--- config.mk ---
export PLATFORM = asap7
export DESIGN_NAME = fpr_file_sb
export DESIGN_NICKNAME = d
export VERILOG_FILES = /design/src/rtl/fpu_pkg.sv /design/src/rtl/fpr_scoreboard.sv /design/src/rtl/fpr_file_sb.sv
export SDC_FILE = /design/constraint.sdc
export NUM_CORES = 2
export LEC_CHECK = 0
export BUFFER_PORTS_ARGS = -buffer_cell BUFx2_ASAP7_75t_R
export CAP_MARGIN = 20
export CORE_MARGIN = 1.5
export CORE_UTILIZATION = 58
export CORNER = BC
export CTS_CLUSTER_SIZE = 30
export DETAILED_ROUTE_END_ITERATION = 10
export PLACE_DENSITY = 0.86
export SETUP_SLACK_MARGIN = 20.0
export SLEW_MARGIN = 20
export SYNTH_ARGS = -nofsm -noshare
export SYNTH_HDL_FRONTEND = slang
export SYNTH_HIERARCHICAL = 1
export SYNTH_MINIMUM_KEEP_SIZE = 0
export SYNTH_SLANG_ARGS = --single-unit
--- constraint.sdc ---
# times in ps, capacitances in fF
create_clock -name clk -period 220 [get_ports clk]
set_clock_uncertainty 5 [all_clocks]
set_input_delay 22 -clock clk [delete_from_list [all_inputs] [get_ports clk]]
set_output_delay 22 -clock clk [all_outputs]
set_load 2 [all_outputs]
--- src/rtl/fpu_pkg.sv ---
`default_nettype none
// ============================================================================
//  Module   : fpu_pkg
//  Brief    : Shared constants, types and helpers for the FP register file.
//  Revision : 1.0  initial release
// ============================================================================
package fpu_pkg;

    localparam int FLEN       = 32;
    localparam int FREG_N     = 32;
    localparam int FREG_AW    = 5;
    // Upper bound on write ports handled by the forwarding helper.
    localparam int FPR_MAX_WR = 8;

    typedef logic [FREG_AW-1:0] freg_idx_t;

    // Returns the highest-index set bit of a write-port hit vector, which
    // mirrors the array write priority (higher port index wins).
    function automatic int fpr_bypass_sel(input logic [FPR_MAX_WR-1:0] hits);
        int sel;
        sel = 0;
        for (int j = 0; j < FPR_MAX_WR; j++) begin
            if (hits[j]) begin
                sel = j;
            end
        end
        return sel;
    endfunction

endpackage
`default_nettype wire

--- src/rtl/fpr_scoreboard.sv ---
`default_nettype none
// ============================================================================
//  Module   : fpr_scoreboard
//  Brief    : Per-register busy scoreboard for multi-cycle FPU ops. Issue
//             sets a bit, qualified writeback clears it; set wins over a
//             same-cycle clear. Lookups use registered state only.
//  Revision : 1.0  initial release
// ============================================================================
module fpr_scoreboard
    import fpu_pkg::*;
#(
    parameter int NREG = FREG_N,
    parameter int AW   = $clog2(NREG),
    parameter int NRD  = 3,
    parameter int NWR  = 2
) (
    input  logic              clk,
    input  logic              rst,
    input  logic [NRD*AW-1:0] raddr,
    output logic [NRD-1:0]    rbusy,
    input  logic [NWR-1:0]    we,
    input  logic [NWR*AW-1:0] waddr,
    input  logic [NWR-1:0]    wclr,
    input  logic              iss_valid,
    input  logic [AW-1:0]     iss_rd,
    output logic              iss_ready,
    output logic [NREG-1:0]   busy_vec
);

    logic [NREG-1:0] r_busy;
    logic [NREG-1:0] w_clr;
    logic [NREG-1:0] w_set;
    logic            w_fire;

    assign iss_ready = ~r_busy[iss_rd];
    assign w_fire    = iss_valid & iss_ready;
    assign busy_vec  = r_busy;

    // Decode clear and set masks from writeback ports and the issue port.
    always_comb begin
        w_clr = '0;
        w_set = '0;
        for (int j = 0; j < NWR; j++) begin
            if (we[j] && wclr[j]) begin
                w_clr[waddr[j*AW +: AW]] = 1'b1;
            end
        end
        if (w_fire) begin
            w_set[iss_rd] = 1'b1;
        end
    end

    // Busy lookup for each read port from the registered state.
    generate
        for (genvar i = 0; i < NRD; i++) begin : g_rbusy
            assign rbusy[i] = r_busy[raddr[i*AW +: AW]];
        end
    endgenerate

    // Busy state update: clear first, then set so that a new issue wins.
    always_ff @(posedge clk) begin
        if (rst) begin
            r_busy <= '0;
        end else begin
            r_busy <= (r_busy & ~w_clr) | w_set;
        end
    end

endmodule
`default_nettype wire

--- src/rtl/fpr_file_sb.sv ---
`default_nettype none
// ============================================================================
//  Module   : fpr_file_sb
//  Brief    : FP register file, NRD synchronous read ports, NWR write ports
//             (higher index = higher priority), with busy scoreboard.
//             Optional macro FPR_BYPASS_EN enables same-cycle write-to-read
//             forwarding; without it reads return the pre-write value.
//  Revision : 1.0  initial release
// ============================================================================
module fpr_file_sb
    import fpu_pkg::*;
#(
    parameter int XLEN = FLEN,
    parameter int NREG = FREG_N,
    parameter int AW   = $clog2(NREG),
    parameter int NRD  = 3,
    parameter int NWR  = 2
) (
    input  logic                clk,
    input  logic                rst,
    input  logic [NRD*AW-1:0]   raddr,
    output logic [NRD*XLEN-1:0] rdata,
    output logic [NRD-1:0]      rbusy,
    input  logic [NWR-1:0]      we,
    input  logic [NWR*AW-1:0]   waddr,
    input  logic [NWR*XLEN-1:0] wdata,
    input  logic [NWR-1:0]      wclr,
    input  logic                iss_valid,
    input  logic [AW-1:0]       iss_rd,
    output logic                iss_ready,
    output logic [NREG-1:0]     busy_vec
);

    // Storage is deliberately not reset; contents are undefined until written.
    logic [XLEN-1:0]     r_mem [NREG];
    logic [NRD*XLEN-1:0] r_rdata;
    logic [NRD*XLEN-1:0] w_rd_next;
`ifdef FPR_BYPASS_EN
    logic [FPR_MAX_WR-1:0] w_hit;
`endif

    assign rdata = r_rdata;

    // Array write; later (higher-index) ports overwrite earlier ones.
    always_ff @(posedge clk) begin
        if (!rst) begin
            for (int j = 0; j < NWR; j++) begin
                if (we[j]) begin
                    r_mem[waddr[j*AW +: AW]] <= wdata[j*XLEN +: XLEN];
                end
            end
        end
    end

    // Next read data per port: array value, optionally forwarded from writes.
    always_comb begin
        w_rd_next = '0;
`ifdef FPR_BYPASS_EN
        w_hit = '0;
`endif
        for (int i = 0; i < NRD; i++) begin
            w_rd_next[i*XLEN +: XLEN] = r_mem[raddr[i*AW +: AW]];
`ifdef FPR_BYPASS_EN
            w_hit = '0;
            for (int j = 0; j < NWR; j++) begin
                w_hit[j] = we[j] && (waddr[j*AW +: AW] == raddr[i*AW +: AW]);
            end
            if (|w_hit) begin
                w_rd_next[i*XLEN +: XLEN] = wdata[fpr_bypass_sel(w_hit)*XLEN +: XLEN];
            end
`endif
        end
    end

    // Registered read ports; held at zero while in reset.
    always_ff @(posedge clk) begin
        if (rst) begin
            r_rdata <= '0;
        end else begin
            r_rdata <= w_rd_next;
        end
    end

    fpr_scoreboard #(
        .NREG (NREG),
        .AW   (AW),
        .NRD  (NRD),
        .NWR  (NWR)
    ) u_sb (
        .clk       (clk),
        .rst       (rst),
        .raddr     (raddr),
        .rbusy     (rbusy),
        .we        (we),
        .waddr     (waddr),
        .wclr      (wclr),
        .iss_valid (iss_valid),
        .iss_rd    (iss_rd),
        .iss_ready (iss_ready),
        .busy_vec  (busy_vec)
    );

endmodule
`default_nettype wire

* After elaboration in Yosys (flattened, before gate mapping)
Memory sizes are Yosys's and may differ from the RTL's. A register that Yosys moved wholly into a read port is not among the register bits. Cells that the tools add are included.
Word-level totals: register bits 32, RAM bits 1024, input bits 101, output and inout bits 132, word-level logic and storage cells 45, memories 1
Operators by class: order comparisons 9, multiplexer cells 23, bitwise gates (word level) 6, reduce and logical (&&, ||, !) cells 5
Memories:
- r_mem | depth 32, bits a word 32, read ports 3, clocked after memory_dff 3, wr ports 2, RTL line fpr_file_sb.sv:35 | logic [XLEN-1:0] r_mem [NREG];
Operators with widths (number):
- 32-bit two-way mux | 3
- 32-bit OR | 2
- 5-bit by 6-bit less-than comparator with 1-bit output, second input constant | 6
- 32-bit AND | 1
- 32-bit NOT | 1
- 1-bit binary-select mux with 5-bit select | 4
- 1-bit demux with 5-bit select | 3
- 5-bit by 1-bit greater-or-equal comparator with 1-bit output, second input constant | 3
- 1-bit two-way mux | 13
- 1-bit logical AND | 5
- 1-bit AND | 1
- 1-bit NOT | 1

* Longest topological paths before layout
depth in word-level cells 10, depth in mapped cells 9, gate-level depth less buffers 6

* Cells and area by module
Netlist, hierarchy kept.
Modules (own cells, without submodules):
- fpr_file_sb | instances 1, cells an instance 10644, area an instance 1196.726 um^2, seq. area each 326.592 um^2
- fpr_scoreboard | instances 1, cells an instance 487, area an instance 50.768 um^2, seq. area each 9.331 um^2

* Worst setup path before layout
OpenSTA, ideal clock, no wires.
kind register -> output, start register u_sb.r_busy[22], in the netlist u_sb/busy_vec[22], end output port iss_ready, arrival time 195.5 ps, data required time 193.0 ps, path slack -2.5 ps, cell stages (with the launch flop) 8, buffers on the path 1, cells stage by stage DFFHQNx1 INVx1 OA211x2 OA21x2 OR4x1 AOI211x1 BUFx6f AND2x4
On the way: cells in the longest elaborated chain, start to end 3
RTL lines:
- start: declaration | RTL line fpr_scoreboard.sv:30 | logic [NREG-1:0] r_busy;
- start signal: assignment | RTL line fpr_scoreboard.sv:65 | r_busy <= (r_busy & ~w_clr) | w_set;
- 1-bit binary-select mux with 5-bit select | RTL line fpr_scoreboard.sv:35 | assign iss_ready = ~r_busy[iss_rd];
- 1-bit two-way mux (not written as such) | RTL line fpr_scoreboard.sv:35
- 1-bit NOT | RTL line fpr_scoreboard.sv:35
- end: declaration | RTL line fpr_file_sb.sv:30 | output logic iss_ready,
No other way between the ends. The select of a mux whose other input is x is not followed.

* Worst setup path after layout
Same ends and word-level chain as after synthesis.

==> run_results.csv <==
group,metric,value,unit
status,outcome,"complete, but fails checks",
status,violations,"setup timing",
cts,cts_buffers,60,
synthesis,synth_seq_cells,1152,
global_route,grt_pass1_vias,105593,
cts,cts_tree,"built",
power,ir_worst_vdd,15020,uV
synthesis,syn_inst,11131,
critical_path,timing.rr.start,"u_sb/busy_vec[22]",
cts,clk_pin_slew,19,ps
synthesis,ys_warn_count,33,
critical_path,path_max_fanout,2,
detailed_routing,drc,0,
finish,area_growth,9.544,%
die,row_count,171,
power,clkPwrFrac,24.9,%
placed_design,io_buffer_count,232,
synthesis,synthSimpleGateAreaFrac,25.56,%
power,p_switching,0.01011,W
synthesis,synth_area_leader_cell,"DFFHQNx1",
critical_path,r2r_slack,-9,ps
power,pwr-share-seq,40.7,%
synthesis,synth_compound_area_share,36.40,%
die,die_w,49.38,um
critical_path,crit_type,"reg -> out",
finish,antenna_cells,0,
synthesis,syn_nets,11232,
synthesis,synth_area_leaders,"DFFHQNx1, AO21x1, NAND2x1, OA211x2, AO222x2",
finish,layout.nets,11652,
placed_design,gp_congestion,0.7408,
die,start_util,58.32,%
detailed_routing,wl,51560,um
cts,clock-sinks,1152,
timing,period_minus_slack,300.8,ps
min_path,hold_path_class,"in -> reg",
synthesis,yosys.area.top_type_share,26.93,%
detailed_routing,drt_first_iter_violations,5335,
finish,drive_above_1_share,37.32,%
synthesis,syn_area,1247,um^2
power,pwr_density_cell,22990,nW/um^2
global_route,grt_pass1_wl,69290,um
die,io-pin-count,233,
timing,clock.fmax,3.324,GHz
timing,tns,-466.0,ps
cts,h-tree-depth,2,
timing,rsz0062_at_grt,"true",
die,fp.dieArea,2438,um^2
synthesis,synth_xor_area_share,0,%
timing,setup_ws,-80.84,ps
global_route,grt-ovfl-total,0,
die,fp.dieH,49.38,um
detailed_routing,postRouteAntennaNets,0,
synthesis,synth.distinct_cells,39,
detailed_routing,wl_per_cell,4.286,um
synthesis,synthAdderAreaFrac,0,%
timing,period_share,136.7,%
critical_path,critPathArrivalTime,274,ps
min_path,min_to,"u_sb/busy_vec[29]",
power,intPower,0.02131,W
critical_path,crit_required,193,ps
detailed_routing,num_vias,124747,
cts,clk_latency,90,ps
cts,clock_path_buffers,3,
detailed_routing,first_pass_iters,7,
power,leakage,923.3,nW
timing,slew_headroom,39.60,%
finish,instances_no_fill,12030,
critical_path,crit_path_end_kind,"output port",
timing,drv_slew,0,
critical_path,crit_path_start_kind,"register",
power,switching_share,32.18,%
synthesis,avgSynthCellArea,0.1121,um^2
global_route,grt_start_max_net_pins,42,
critical_path,r2r_end,"u_sb/busy_vec[3]",
power,power,0.03142,W
power,p_comb_share,34.3,%
min_path,hold_depth,7,
placed_design,dp_hpwl,35860,um
cts,cts_root_buffer,"BUFx16f",
min_path,hp-start,"iss_valid",
global_route,track_usage,23.80,%
timing,setup_viol,30,
critical_path,rr_worst_depth,9,
finish,fillers,9695,
timing,worstMarginPinSlew,193.3,ps
die,core,2139,um^2
synthesis,synth_comb_area_leader,"compound AO/OA/AOI/OAI gates",
detailed_routing,viasPerCell,10.37,
placed_design,dp_cells,11625,
timing,hold_viol,0,
synthesis,yosysSeqAreaShare,26.93,%
job,cap_violations,0,
[kinds of logic (layout without fill, tap and decap cells)]
family | count (synthesis) | count (layout)
buffers and inverters | 2228 | 2699
DFF | 1152 | 1152
AOI/OAI and AO/OA | 4150 | 4150
and+or+nand+nor | 3601 | 3601
[synthesized netlist by cell type]
cell,count
BUFx12f,1
INVx2,8
AND2x4,1
BUFx3,162
BUFx6f,15
OR4x1,95
AND5x1,1
AO21x2,19
NOR3x1,1
NAND2x1,1443
AO222x2,448
NOR2x1,724
AO221x1,116
OA33x2,12
NAND2x2,4
OAI22x1,1
AND5x2,7
OAI21x1,24
AND4x1,34
OR3x1,226
AND4x2,4
AO32x1,29
OA211x2,1051
BUFx2,1056
BUFx4f,20
AND2x2,399
OR2x2,31
INVx1,966
AOI21x1,15
DFFHQNx1,1152
AO21x1,1844
AO22x2,5
OA222x2,7
AOI22x1,29
AND3x1,631
OA22x2,7
AO22x1,7
AOI211x1,4
OA21x2,532
[worst max-delay path: stages (launching register included)]
cell and delay (ps):
DFFHQNx2 45, BUFx3 16, INVx2 6, OA211x2 22, OA21x2 17, OR4x1 28
AOI211x1 20, AND2x4 18, BUFx6f 12
[metal layers]
metal  GRT usage (%)  wire [um]
M2             43.23      10660
M3             41.81      20830
M4             16.45      12890
M5             15.66       5940
M6             1.311        813
M7             1.637        426
[metrics by stage]
stage	util (%)	worst slack, ps	cell area [um^2]	hold slack (ps)
final	63.88	-80.84	1367	3.511
after global routing	63.88	-84.65	1367	2.768
after CTS	63.82	-85.33	1365	0.1671
after detailed placement	61.07	-23.25	1306	38.63
after global placement	61.07	-24.07	1306	38.47
after floorplan	-	2.832	1248	23.67
[worst max-delay path by stage]
stage,startpoint,to,depth (start not counted)
floorplan,u_sb/busy_vec[23],iss_ready,8
global placement,raddr[11],rdata[76],9
detailed placement,raddr[12],rdata[95],7
CTS,u_sb/busy_vec[23],rbusy[2],7
global route,u_sb/busy_vec[22],iss_ready,8
finish,u_sb/busy_vec[22],iss_ready,8
[final cells by class]
type	instances	area, um^2	area share (%)
clock buffers	98	34.16	2.500
clock inverters	15	1.400	0.1024
inverters	974	43.38	3.174
multi-input cells	7751	773.1	56.58
flip-flops and latches	1152	336.3	24.61
well taps	428	12.48	0.9133
repair buffers	1612	165.7	12.13
[timing repair]
| action | CTS | global route |
|---|---|---|
| hold buffers | 274 | 0 |
| endpoints found under the hold margin | 917 | 0 |
| pin swaps | 13 | 5 |
| cloned | 2 | 0 |
| setup endpoints to repair | 73 | 48 |
| setup buffers | 10 | 6 |
| gates resized for setup | 120 | 24 |
[cells in the final DEF (no fill, tap or decap), types with 226 or more instances in the layout]
cell,n
AND2x2,399
AND3x1,625
BUFx3,631
NOR2x1,723
AO21x1,1844
INVx1,929
NAND2x1,1442
AO222x2,448
BUFx6f,520
OR3x1,226
DFFHQNx1,1129
OA211x2,1051
OA21x2,532
BUFx2,459
[power groups by stage]
stage / clock network (W) / registers, W / logic [W]
6_report: 0.00783 / 0.0128 / 0.0108
5_1_grt: 0.00790 / 0.0128 / 0.0110
4_1_cts: 0.00768 / 0.0128 / 0.0105
3_5_place_dp: 0 / 0.0130 / 0.0102
3_3_place_gp: 0 / 0.0130 / 0.0101
2_1_floorplan: 0 / 0.0127 / 0.00865
[state kept, by name (all words and copies together) (netlist names)]
name and flops:
u_sb/busy_vec 32, r_mem 1024, rdata 96
Note: power is estimated with default switching activity, not from simulation.
